File: src/rtl/if_fetch_unit.sv
// Instruction-fetch stage: holds the PC, issues one imem read at a time,
// buffers the returned word with its PC and presents it to IF/ID.
//
// Ports:
//   clk, rst           clock; synchronous active-high reset
//   stall              downstream cannot accept; hold presented instruction
//   redirect_valid/pc  one-cycle flush request and its target
//   imem_read/address  read request to instruction memory
//   imem_resp/rdata    one-cycle response with the fetched word
//   valid_out          ir_out/pc_out valid (IF/ID loads on valid_out & ~stall)
//   ir_out, pc_out     buffered instruction and its PC
//   fetch_count        instructions delivered downstream, wraps at 2^32
module if_fetch_unit #(
    parameter logic [31:0] RESET_PC = 32'h0000_0060
) (
    input  logic        clk,
    input  logic        rst,
    input  logic        stall,
    input  logic        redirect_valid,
    input  logic [31:0] redirect_pc,
    output logic        imem_read,
    output logic [31:0] imem_address,
    input  logic        imem_resp,
    input  logic [31:0] imem_rdata,
    output logic        valid_out,
    output logic [31:0] ir_out,
    output logic [31:0] pc_out,
    output logic [31:0] fetch_count
);

    typedef enum logic [1:0] {
        FETCH,
        VALID,
        FLUSH
    } state_t;

    state_t      state;
    state_t      state_n;
    logic [31:0] pc;
    logic [31:0] pc_n;
    logic [31:0] req_addr;
    logic [31:0] req_addr_n;
    logic [31:0] buf_ir;
    logic [31:0] buf_ir_n;
    logic [31:0] buf_pc;
    logic [31:0] buf_pc_n;
    logic [31:0] count;
    logic        count_en;
    logic [31:0] target;

    assign target = {redirect_pc[31:2], 2'b00};

    always_ff @(posedge clk) begin
        if (rst) begin
            state    <= FETCH;
            pc       <= RESET_PC;
            req_addr <= RESET_PC;
            buf_ir   <= '0;
            buf_pc   <= '0;
            count    <= '0;
        end else begin
            state    <= state_n;
            pc       <= pc_n;
            req_addr <= req_addr_n;
            buf_ir   <= buf_ir_n;
            buf_pc   <= buf_pc_n;
            if (count_en) begin
                count <= count + 32'd1;
            end
        end
    end

    always_comb begin
        state_n    = state;
        pc_n       = pc;
        req_addr_n = req_addr;
        buf_ir_n   = buf_ir;
        buf_pc_n   = buf_pc;
        count_en   = 1'b0;
        unique case (state)
            FETCH: begin
                if (redirect_valid) begin
                    pc_n = target;
                    // A response arriving now closes the old request, so
                    // the new one can start at once; otherwise wait it out.
                    if (imem_resp) begin
                        req_addr_n = target;
                    end else begin
                        state_n = FLUSH;
                    end
                end else if (imem_resp) begin
                    buf_ir_n = imem_rdata;
                    buf_pc_n = req_addr;
                    pc_n     = req_addr + 32'd4;
                    state_n  = VALID;
                end
            end
            VALID: begin
                if (redirect_valid) begin
                    pc_n       = target;
                    req_addr_n = target;
                    state_n    = FETCH;
                end else if (!stall) begin
                    count_en   = 1'b1;
                    req_addr_n = pc;
                    state_n    = FETCH;
                end
            end
            FLUSH: begin
                if (redirect_valid) begin
                    pc_n = target;
                end
                if (imem_resp) begin
                    req_addr_n = redirect_valid ? target : pc;
                    state_n    = FETCH;
                end
            end
            default: begin
                state_n = FETCH;
            end
        endcase
    end

    assign imem_read    = !rst && (state == FETCH || state == FLUSH);
    assign imem_address = req_addr;
    assign valid_out    = (state == VALID) && !redirect_valid;
    assign ir_out       = buf_ir;
    assign pc_out       = buf_pc;
    assign fetch_count  = count;

endmodule

File: config.mk
export PLATFORM = asap7
export DESIGN_NAME = if_fetch_unit
export DESIGN_NICKNAME = d
export VERILOG_FILES = /design/src/rtl/if_fetch_unit.sv
export SDC_FILE = /design/constraint.sdc
export NUM_CORES = 1
export LEC_CHECK = 0
export BUFFER_PORTS_ARGS = -buffer_cell BUFx2_ASAP7_75t_R
export CAP_MARGIN = 20
export CORE_AREA = 1.5 1.5 16.5 16.7
export CORNER = BC
export DETAILED_ROUTE_END_ITERATION = 10
export DIE_AREA = 0 0 18 18.2
export GPL_TIMING_DRIVEN = 0
export PLACE_DENSITY_LB_ADDON = 0.12
export RECOVER_POWER = 50
export SLEW_MARGIN = 20
export SYNTH_ARGS = -nofsm -noshare
export SYNTH_HDL_FRONTEND = slang
export SYNTH_SLANG_ARGS = --single-unit
File: constraint.sdc
# times in ps, capacitances in fF
create_clock -name clk -period 250 [get_ports clk]
set_input_delay 50 -clock clk [delete_from_list [all_inputs] [get_ports clk]]
set_output_delay 50 -clock clk [all_outputs]
set_load 1 [all_outputs]
==> tab_implementation.tex, run 1 <==
\begin{tabular}{lr}
\hline
Metric & Value \\
\hline
\multicolumn{2}{l}{\textbf{Logic synthesis}} \\
\quad Count of cell types in the netlist & 34 \\
\quad Flip-flop and latch count after synthesis & approximately 160 \\
\quad Net Count, Synth & 1,035 \\
\quad Cell count after synthesis & 966 \\
\quad Number of warnings issued by yosys & 1 \\
\quad Share of the synthesized area in the top cell type & approximately two fifths \\
\quad Syn Std Cell Area & around 120 µm² \\
\quad Mean instance size in the synthesized netlist & $\sim$0.13 µm² \\
\quad Largest cells by area after synthesis & DFFHQNx1\_ASAP7\_75t\_R, OA211x2\_ASAP7\_75t\_R, NAND2x1\_ASAP7\_75t\_R, INVx1\_ASAP7\_75t\_R, AOI211x1\_ASAP7\_75t\_R \\
\quad Yosys top cell by area & DFFHQNx1\_ASAP7\_75t\_R \\
\quad Sequential-to-total area share from yosys stat & 38.44\% \\
\multicolumn{2}{l}{\textbf{GRT}} \\
\quad Tot GR Track Use & approximately 11\% \\
\quad Pin count of the biggest net entering global routing & 17 \\
\quad Number of global-route vias before repair & about 8,700 \\
\quad Total overflow reported by the global router & 0 \\
\quad Wire length of the first global-routing pass & 4586 µm \\
\multicolumn{2}{l}{\textbf{Routing}} \\
\quad DR DRC count & 0 \\
\quad Vias per cell & 7.486 \\
\quad Total wire length & between 3000 and 4000 µm \\
\quad Post-detailed-route wirelength per cell & about 2.4 µm \\
\quad Iteration-0 DRC Markers & about 240 \\
\quad Number of vias after detailed routing & between 9,000 and 10,000 \\
\quad Count of TritonRoute iterations in the first routing pass & 4 \\
\quad Count of antenna-violating nets left after detailed routing & 0 \\
\multicolumn{2}{l}{\textbf{Floorplanning}} \\
\quad Floorplan die area & $\sim$330 µm² \\
\quad Horizontal extent of the die & approximately 18 µm \\
\quad Height of the chip & approximately 18 µm \\
\quad Floorplan Core Area & $\sim$220 µm² \\
\quad Standard-cell row count & 55 \\
\quad Number of top-level pins & between 150 and 200 \\
\quad Initial Utilization & between 50\% and 60\% \\
\multicolumn{2}{l}{\textbf{Power}} \\
\quad Maximum vdd drop & roughly 6.4 mV \\
\quad Final Power & roughly 2.6 mW \\
\quad PD cells & 17,480 nW/µm² \\
\quad Static leakage & between 90 and 100 nW \\
\multicolumn{2}{l}{\textbf{Finish}} \\
\quad Most common cell after layout, fill and taps aside & BUFx2\_ASAP7\_75t\_R \\
\quad Number of nets at the end of the flow & 1,250 \\
\quad Area of all placed cells without fillers & $\sim$150 µm² \\
\quad Ant. Diodes & 0 \\
\quad Area added between synthesis and finish & 19.98\% \\
\quad Fill cell instance count of the final layout & $\sim$1,200 \\
\quad Utilization of the core after routing & $\sim$66\% \\
\quad Fraction of layout instances using a drive strength above 1 & $\sim$45\% \\
\quad Non-filler cells, final & between 1,000 and 1,500 \\
\quad Area of the multi-input gates & between 60 and 70 µm² \\
\quad Total area of sequential cells & $\sim$47 µm² \\
\quad Top library cells by usage in the layout, fill and taps aside & BUFx2\_ASAP7\_75t\_R, DFFHQNx1\_ASAP7\_75t\_R, INVx1\_ASAP7\_75t\_R \\
\multicolumn{2}{l}{\textbf{Placed design}} \\
\quad Detailed-placement wirelength estimate & 2331 µm \\
\quad GPL Wtd Cong & 0.5750 \\
\quad Placed cell count & about 1,300 \\
\quad Worst setup timing slack at the placement stage & -7.800 ps \\
\quad Placement-stage cell area & 140.4 µm² \\
\quad Port-buffer cells & 196 \\
\multicolumn{2}{l}{\textbf{Clock network}} \\
\quad Number of sinks driven by the clock tree & approximately 160 \\
\quad Number of gates resized after CTS & 0 \\
\quad Clock buffer count from CTS & 17 \\
\quad Clock transition at the registers of the reported paths & 14 ps \\
\quad Skew-Pair Late Insertion Delay & 65 ps \\
\quad H-tree lvl count & 4 \\
\quad Clk root buf & BUFx4\_ASAP7\_75t\_R \\
\quad CTS tree & done \\
\quad Post-CTS Repair Setup Buffers & 0 \\
\quad Hold buffer count at CTS & 0 \\
\quad Maximum root-to-sink buffer count & 2 \\
\multicolumn{2}{l}{\textbf{Setup path}} \\
\quad R2r setup slk & $\sim$6.2 ps \\
\quad Crit. End Element & flop \\
\quad First element of the critical path & imem\_address[2] \\
\quad CP Cell Sequence & OR5x1, BUFx3, OR4x2, BUFx6f, OR4x1, NAND2x1, AO32x1 \\
\quad Highest fanout seen on the critical path & 10 \\
\quad Largest stage delay on the critical path & between 50 and 60 ps \\
\quad RR Startpoint & imem\_address[2] \\
\quad Number of cells on the worst reg-to-reg path & 7 \\
\quad Critical R2R Capture & pc[28] \\
\quad Critical Setup Path Class & reg2reg \\
\quad Critical Path Source Type & flop \\
\quad Critical-path cell with the highest stage delay & DFFHQNx1\_ASAP7\_75t\_R \\
\quad Required time worst endpoint & between 300 and 400 ps \\
\quad Termination of the worst setup path & pc[28] \\
\quad Arr. time, crit path & around 300 ps \\
\multicolumn{2}{l}{\textbf{Timing}} \\
\quad Max Clk Rate & roughly 4000 MHz \\
\quad Minimum setup slack in the final design & about 6.2 ps \\
\quad Hold slack final & $\sim$5.6 ps \\
\quad Number of max-slew violations in the final report & 0 \\
\quad Crit path time final & 243.8 ps \\
\quad Rel. slew slack & between 70\% and 80\% \\
\quad Final setup viols & 0 \\
\quad Slew at the pin closest to its max-slew limit & approximately 74 ps \\
\quad Final period utilization & 97.50\% \\
\quad Setup TNS after final layout & 0 ps \\
\quad Endpoints failing hold & 0 \\
\quad Fin Clk Skew & 4.897 ps \\
\quad RSZ-0062 raised after global routing & no \\
\multicolumn{2}{l}{\textbf{Worst hold path}} \\
\quad Kind of path behind the tightest hold check & in2reg \\
\multicolumn{2}{l}{\textbf{Run}} \\
\quad Number of maximum-capacitance constraint violations & 0 \\
\multicolumn{2}{l}{\textbf{Run status}} \\
\quad Run status & complete, no violations \\
\hline
\end{tabular}
-- worst max-delay path: cells and delay by family (launching register included) --
kind | cells | cell delay, ps
simple gates | 4 | 115
compound gates | 1 | 20
flops | 1 | 52
buf+inv | 2 | 42
-- power breakdown --
part           switching [mW]  internal (mW)
clock network           0.446          0.591
registers              0.0476           1.06
logic                   0.223          0.210
-- registers in the layout (all words and copies together), names as in the netlist --
| signal | flops |
|---|---|
| fetch_count | 32 |
| imem_address | 32 |
| ir_out | 32 |
| pc | 32 |
| pc_out | 32 |
| state | 2 |
-- per-layer routing --
layer	wire [µm]	track usage, %
M3	1373	20.79
M5	115	3.129
M4	391	3.933
M7	0	0
M2	1194	26.25
M6	0	0
-- area by class of cell --
class                   count  share of cell area, %
plain buffers              83                  4.223
multi-input cells         577                  42.64
clock buffers              22                  3.333
clock inverters            10                  1.612
inverters                 144                  4.282
flip-flops and latches    162                  32.04
repair buffers            196                  9.691
well taps                 110                  2.176
-- cells in the mapped netlist (all sizes together) --
cell type,instances
INV,144
OAI21,21
OR3,32
OA31,1
OA211,125
AO32,3
AND4,4
AND3,26
AND5,5
NAND3,1
XNOR2,18
NOR2,23
DFFHQN,162
AOI21,18
OA21,15
NAND2,101
AO22,3
OR4,24
AND2,17
AOI221,2
AO21,20
XOR2,2
AOI211,32
OR5,12
OA22,1
NOR3,6
OR2,47
AO221,18
BUF,83
-- cell families (layout without fill, tap and decap cells) --
family | count (synthesis) | in the layout | share of synthesized area (%)
AND/OR/NAND/NOR | 298 | 298 | 22.38
AO/OA/AOI/OAI | 259 | 259 | 26.16
XOR/XNOR | 20 | 20 | 2.622
flip-flops | 162 | 162 | 38.44
buffers and inverters | 227 | 455 | 10.39
-- how the worst min path moves through the flow --
stage | startpoint | endpoint | slack (ps) | cells after the start
global placement | pc[9] | pc[9] | 43 | 1
detailed placement | pc[9] | pc[9] | 43 | 1
finish | rst | state[0] | 6 | 3
global route | rst | state[0] | 5 | 3
CTS | rst | state[0] | 4 | 3
floorplan | pc[15] | pc[15] | 41 | 1
Note: power is estimated with default switching activity, not from simulation.
==> inputs of run 2 (changes only) <==
Settings changed: HOLD_SLACK_MARGIN set to 8.0, SETUP_SLACK_MARGIN set to 10.0.
==> tab_implementation.tex, run 2 (synthesis gave the netlist of run 1 again) <==
\begin{tabular}{lr}
\hline
Metric & Value \\
\hline
\multicolumn{2}{l}{\textbf{Run status}} \\
\quad Run status & complete, no violations \\
\multicolumn{2}{l}{\textbf{Placed design}} \\
\quad Placement-stage cell area & $\sim$140 µm² \\
\quad GPL Wtd Cong & approximately 0.58 \\
\quad Port-buffer cells & 196 \\
\quad Detailed-placement wirelength estimate & $\sim$2300 µm \\
\multicolumn{2}{l}{\textbf{Floorplanning}} \\
\quad Initial Utilization & 55.32\% \\
\quad Floorplan die area & $\sim$330 µm² \\
\quad Number of top-level pins & roughly 200 \\
\quad Standard-cell row count & 55 \\
\quad Height of the chip & $\sim$18 µm \\
\quad Floorplan Core Area & between 200 and 250 µm² \\
\quad Horizontal extent of the die & 18 µm \\
\multicolumn{2}{l}{\textbf{Power}} \\
\quad Maximum vdd drop & 6.482 mV \\
\quad Static leakage & between 90 and 100 nW \\
\quad Final Power & 2.584 mW \\
\quad PD cells & about 17,000 nW/µm² \\
\multicolumn{2}{l}{\textbf{Setup path}} \\
\quad Crit. End Element & flop \\
\quad CP top delay family & simple AND/OR/NAND/NOR gates \\
\quad Critical-path cell with the highest stage delay & DFFHQNx1\_ASAP7\_75t\_R \\
\quad Critical Path Source Type & flop \\
\quad Arr. time, crit path & about 290 ps \\
\quad Number of buffer and inverter stages on the critical path & 1 \\
\quad Critical Setup Path Class & reg2reg \\
\quad Highest fanout seen on the critical path & 10 \\
\quad CP Cell Sequence & OR4x1, OR4x1, BUFx2, OR5x1, XNOR2x2, AND2x2 \\
\quad Required time worst endpoint & 304 ps \\
\quad CP most frequent cell & OR4x1\_ASAP7\_75t\_R \\
\quad Largest stage delay on the critical path & 47 ps \\
\multicolumn{2}{l}{\textbf{Worst hold path}} \\
\quad Kind of path behind the tightest hold check & in2reg \\
\multicolumn{2}{l}{\textbf{Routing}} \\
\quad Count of antenna-violating nets left after detailed routing & 0 \\
\quad Vias per cell & about 7.5 \\
\quad DR DRC count & 0 \\
\quad Total wire length & around 3100 µm \\
\quad Iteration-0 DRC Markers & between 200 and 300 \\
\quad Number of vias after detailed routing & 9,832 \\
\quad Post-detailed-route wirelength per cell & 2.347 µm \\
\quad Count of TritonRoute iterations in the first routing pass & 4 \\
\multicolumn{2}{l}{\textbf{Clock network}} \\
\quad H-tree lvl count & 4 \\
\quad CTS tree & done \\
\quad Clock buffer count from CTS & 17 \\
\quad Clk root buf & BUFx4\_ASAP7\_75t\_R \\
\quad Number of sinks driven by the clock tree & 162 \\
\quad Maximum root-to-sink buffer count & 2 \\
\quad Skew-Pair Late Insertion Delay & roughly 64 ps \\
\quad Clock transition at the registers of the reported paths & roughly 13 ps \\
\multicolumn{2}{l}{\textbf{Timing}} \\
\quad RSZ-0062 raised after global routing & no \\
\quad Endpoints failing hold & 0 \\
\quad Fin Clk Skew & between 4 and 5 ps \\
\quad Rel. slew slack & between 70\% and 80\% \\
\quad Setup TNS after final layout & 0 ps \\
\quad Max Clk Rate & about 4200 MHz \\
\quad Final setup viols & 0 \\
\quad Crit path time final & 237.1 ps \\
\quad Number of max-slew violations in the final report & 0 \\
\quad Slew at the pin closest to its max-slew limit & around 73 ps \\
\quad Final period utilization & 94.82\% \\
\multicolumn{2}{l}{\textbf{GRT}} \\
\quad Tot GR Track Use & 11.05\% \\
\quad Number of global-route vias before repair & between 8,000 and 9,000 \\
\quad Total overflow reported by the global router & 0 \\
\quad Pin count of the biggest net entering global routing & 17 \\
\quad Wire length of the first global-routing pass & $\sim$4600 µm \\
\multicolumn{2}{l}{\textbf{Finish}} \\
\quad Area of all placed cells without fillers & between 100 and 150 µm² \\
\quad Fraction of layout instances using a drive strength above 1 & a little under half \\
\quad Most common cell after layout, fill and taps aside & BUFx2\_ASAP7\_75t\_R \\
\quad Top library cells by usage in the layout, fill and taps aside & BUFx2\_ASAP7\_75t\_R, DFFHQNx1\_ASAP7\_75t\_R, INVx1\_ASAP7\_75t\_R \\
\quad Ant. Diodes & 0 \\
\quad Number of nets at the end of the flow & $\sim$1,300 \\
\quad Area added between synthesis and finish & 20.68\% \\
\multicolumn{2}{l}{\textbf{Run}} \\
\quad Number of maximum-capacitance constraint violations & 0 \\
\hline
\end{tabular}
-- run 2: path summary, 6_finish.rpt --
check / start / endpoint / slack (ps) / cells past startpoint
worst max register to register: fetch_count[1] / fetch_count[25] / 13 / 6
worst max-delay path: fetch_count[1] / fetch_count[25] / 13 / 6
worst min-delay path: imem_resp / state[1] / 11 / 3
worst min register to register: pc[1] / imem_address[1] / 42 / 2
-- run 2: final cells by class --
type                            count  area, µm²
Buffer                             83      6.269
Clock buffer                       22      4.913
Clock inverter                     10      2.377
Fill cell                        1234      73.83
Inverter                          144      6.313
Multi-Input combinational cell    577      62.94
Sequential cell                   162      47.27
Tap cell                          110      3.208
Timing Repair Buffer              205      15.00
-- run 2: through the flow --
stage          setup slack, ps  util (%)  hold slack [ps]  std cells
2_1_floorplan            20.50         -            40.72        966
3_3_place_gp            -8.169     63.20            43.13       1272
3_5_place_dp            -7.800     63.20            43.16       1272
4_1_cts                  10.60     66.52            8.658       1305
5_1_grt                  7.366     66.76            9.645       1313
6_report                 12.94     66.76            10.67       1313
-- run 2: where the power goes --
part           total [mW]  switching (mW)  leakage [nW]  internal (mW)
Combinational       0.441           0.226          59.4          0.215
Clock                1.04           0.447          5.68          0.591
Sequential           1.11          0.0461          26.3           1.06
Total                2.58           0.718          91.4           1.87
-- run 2: layer usage --
metal / wire length (µm) / vias to the layer above / global-route usage (%)
M1: - / 3768 / -
M7: 0 / - / 0
M3: 1387 / 752 / 20.79
M2: 1178 / 5201 / 26.25
M4: 400 / 111 / 3.933
M6: 0 / 0 / 0
M5: 115 / 0 / 3.129
-- run 2: timing repair --
| item | in CTS | in global routing |
|---|---|---|
| hold buffers | 1 | 0 |
| pin swaps | 0 | 1 |
| endpoints found under the hold margin | 1 | 0 |
| setup endpoints to repair | 1 | 21 |
| gates resized for setup | 1 | 8 |
| setup buffers | 0 | 7 |
| gates cloned | 0 | 1 |
-- run 2: worst min-delay path, cell delays in order --
cell and delay (ps):
BUFx2_ASAP7_75t_R 14, INVx1_ASAP7_75t_R 8, AND4x1_ASAP7_75t_R 12
==> inputs of run 3 (changes only) <==
Settings changed: RECOVER_POWER 50 to 100.
==> tab_implementation.tex, run 3 (synthesis gave the netlist of run 1 again) <==
\begin{tabular}{lr}
\hline
Metric & Value \\
\hline
\multicolumn{2}{l}{\textbf{Run status}} \\
\quad Run status & complete, no violations \\
\multicolumn{2}{l}{\textbf{Finish}} \\
\quad Top library cells by usage in the layout, fill and taps aside & BUFx2\_ASAP7\_75t\_R, DFFHQNx1\_ASAP7\_75t\_R, INVx1\_ASAP7\_75t\_R \\
\quad Number of nets at the end of the flow & 1,259 \\
\quad Fraction of layout instances using a drive strength above 1 & 45.72\% \\
\quad Area added between synthesis and finish & 20.61\% \\
\quad Most common cell after layout, fill and taps aside & BUFx2\_ASAP7\_75t\_R \\
\quad Utilization of the core after routing & 66.72\% \\
\quad Ant. Diodes & 0 \\
\quad Fill cell instance count of the final layout & 1,236 \\
\quad Area of all placed cells without fillers & approximately 150 µm² \\
\multicolumn{2}{l}{\textbf{Setup path}} \\
\quad Required time worst endpoint & just over 300 ps \\
\quad Critical Setup Path Class & reg2reg \\
\quad Highest fanout seen on the critical path & 10 \\
\quad Critical R2R Capture & pc[23] \\
\quad R2r setup slk & 9 ps \\
\quad Arr. time, crit path & roughly 290 ps \\
\quad Critical Path Source Type & flop \\
\quad Number of cells on the worst reg-to-reg path & 7 \\
\quad RR Startpoint & imem\_address[5] \\
\quad Crit. End Element & flop \\
\multicolumn{2}{l}{\textbf{Floorplanning}} \\
\quad Horizontal extent of the die & roughly 18 µm \\
\quad Floorplan Core Area & about 220 µm² \\
\quad Height of the chip & between 15 and 20 µm \\
\quad Number of top-level pins & 199 \\
\quad Floorplan die area & 327.6 µm² \\
\quad Initial Utilization & 55.32\% \\
\quad Standard-cell row count & 55 \\
\multicolumn{2}{l}{\textbf{Timing}} \\
\quad Max Clk Rate & just over 4000 MHz \\
\quad Hold slack final & around 10 ps \\
\quad Final setup viols & 0 \\
\quad RSZ-0062 raised after global routing & no \\
\quad Rel. slew slack & $\sim$77\% \\
\quad Fin Clk Skew & approximately 4.6 ps \\
\quad Minimum setup slack in the final design & 9.071 ps \\
\quad Number of max-slew violations in the final report & 0 \\
\quad Crit path time final & $\sim$240 ps \\
\quad Slew at the pin closest to its max-slew limit & 74.49 ps \\
\quad Final period utilization & 96.37\% \\
\quad Endpoints failing hold & 0 \\
\multicolumn{2}{l}{\textbf{Routing}} \\
\quad Post-detailed-route wirelength per cell & approximately 2.3 µm \\
\quad M4 wire length & about 400 µm \\
\quad Count of TritonRoute iterations in the first routing pass & 4 \\
\quad Number of vias after detailed routing & between 9,000 and 10,000 \\
\quad Vias per cell & 7.516 \\
\quad M2 Routed Length & about 1200 µm \\
\quad DR DRC count & 0 \\
\quad Total wire length & 3084 µm \\
\quad Routed wire length on M3 & 1380 µm \\
\quad Count of antenna-violating nets left after detailed routing & 0 \\
\quad Iteration-0 DRC Markers & 258 \\
\multicolumn{2}{l}{\textbf{Worst hold path}} \\
\quad Cells on Worst Hold Path & 3 \\
\quad Start point of the worst min-delay path & imem\_resp \\
\quad Kind of path behind the tightest hold check & in2reg \\
\quad End point of the most critical hold path & state[1] \\
\multicolumn{2}{l}{\textbf{GRT}} \\
\quad Wire length of the first global-routing pass & 4585 µm \\
\quad Pin count of the biggest net entering global routing & 17 \\
\quad M3 demand-to-capacity share in global routing & roughly 21\% \\
\quad Most Crowded Layer GR & M2 \\
\quad Global Route M2 Usage & 26.25\% \\
\quad M4 track utilization from global routing & $\sim$3.9\% \\
\quad Number of global-route vias before repair & roughly 8,700 \\
\quad Total overflow reported by the global router & 0 \\
\quad Tot GR Track Use & between 10\% and 20\% \\
\multicolumn{2}{l}{\textbf{Clock network}} \\
\quad Clock buffer count from CTS & 17 \\
\quad H-tree lvl count & 4 \\
\quad Clk root buf & BUFx4\_ASAP7\_75t\_R \\
\quad CTS tree & done \\
\quad Maximum root-to-sink buffer count & 2 \\
\quad Number of sinks driven by the clock tree & between 150 and 200 \\
\quad Skew-Pair Late Insertion Delay & approximately 64 ps \\
\quad Clock transition at the registers of the reported paths & approximately 13 ps \\
\multicolumn{2}{l}{\textbf{Placed design}} \\
\quad Detailed-placement wirelength estimate & between 2000 and 2500 µm \\
\quad Placement-stage cell area & roughly 140 µm² \\
\quad GPL Wtd Cong & about 0.58 \\
\quad Worst setup timing slack at the placement stage & -7.800 ps \\
\quad Port-buffer cells & slightly below 200 \\
\multicolumn{2}{l}{\textbf{Power}} \\
\quad Final Power & between 2 and 3 mW \\
\quad Static leakage & approximately 91 nW \\
\quad PD cells & $\sim$17,000 nW/µm² \\
\quad Maximum vdd drop & around 6.5 mV \\
\multicolumn{2}{l}{\textbf{Run}} \\
\quad Number of maximum-capacitance constraint violations & 0 \\
\hline
\end{tabular}
## run 3: cell types whose count changed in the layout (fill, tap and decap cells not counted)
cell,delta
BUFx2_ASAP7_75t_R,+2
BUFx3_ASAP7_75t_R,-2
NAND2x1_ASAP7_75t_R,+1
NAND2x2_ASAP7_75t_R,-1
## run 3: cell type report
class | instances | area (µm²) | share of cell area [%]
multi-input cells | 577 | 62.88 | 42.43
flip-flops and latches | 162 | 47.27 | 31.89
repair buffers | 205 | 15.00 | 10.12
inverters | 144 | 6.313 | 4.260
plain buffers | 83 | 6.240 | 4.211
clock buffers | 22 | 4.913 | 3.315
well taps | 110 | 3.208 | 2.164
clock inverters | 10 | 2.377 | 1.604
## run 3: worst max-delay path by stage
stage / to / startpoint / depth (start not counted) / slack [ps]
4_1_cts: pc[28] / imem_address[2] / 7 / 11
6_report: pc[23] / imem_address[5] / 7 / 9
3_3_place_gp: fetch_count[25] / stall / 7 / -8
3_5_place_dp: fetch_count[25] / stall / 7 / -8
5_1_grt: pc[23] / imem_address[5] / 7 / 5
2_1_floorplan: fetch_count[25] / stall / 6 / 21
## run 3: power by group
group / internal [mW] / total [mW] / switching, mW
registers: 1.06 / 1.11 / 0.0461
logic: 0.215 / 0.440 / 0.226
clock network: 0.591 / 1.04 / 0.446
total: 1.86 / 2.58 / 0.718
## run 3: worst max-delay path, stage by stage, from the launching register on
cell and delay, ps:
DFFHQNx1_ASAP7_75t_R 44, OR5x1_ASAP7_75t_R 34, BUFx3_ASAP7_75t_R 19, OR4x2_ASAP7_75t_R 43
BUFx2_ASAP7_75t_R 31, OR3x1_ASAP7_75t_R 26, AO21x1_ASAP7_75t_R 17, AOI21x1_ASAP7_75t_R 10
## run 3: repair_timing
action / 4_1_cts / 5_1_grt
cloned: 0 / 1
endpoints found under the setup margin: 1 / 21
endpoints found under the hold margin: 1 / 0
pin swaps: 0 / 1
setup buffers: 0 / 7
gates resized for setup: 1 / 8
hold buffers: 1 / 0
## run 3: routing by layer
metal	vias to the layer above	share of wire, %
M7	-	0
M3	766	45
M2	5215	38
M5	0	3.8
M4	119	13
M6	0	0
M1	3769	-
## run 3: stage by stage
step | setup TNS, ps | instances
2_1_floorplan | 0 | 966
3_3_place_gp | -22.03 | 1272
3_5_place_dp | -18.04 | 1272
4_1_cts | 0 | 1305
5_1_grt | 0 | 1313
6_report | 0 | 1313
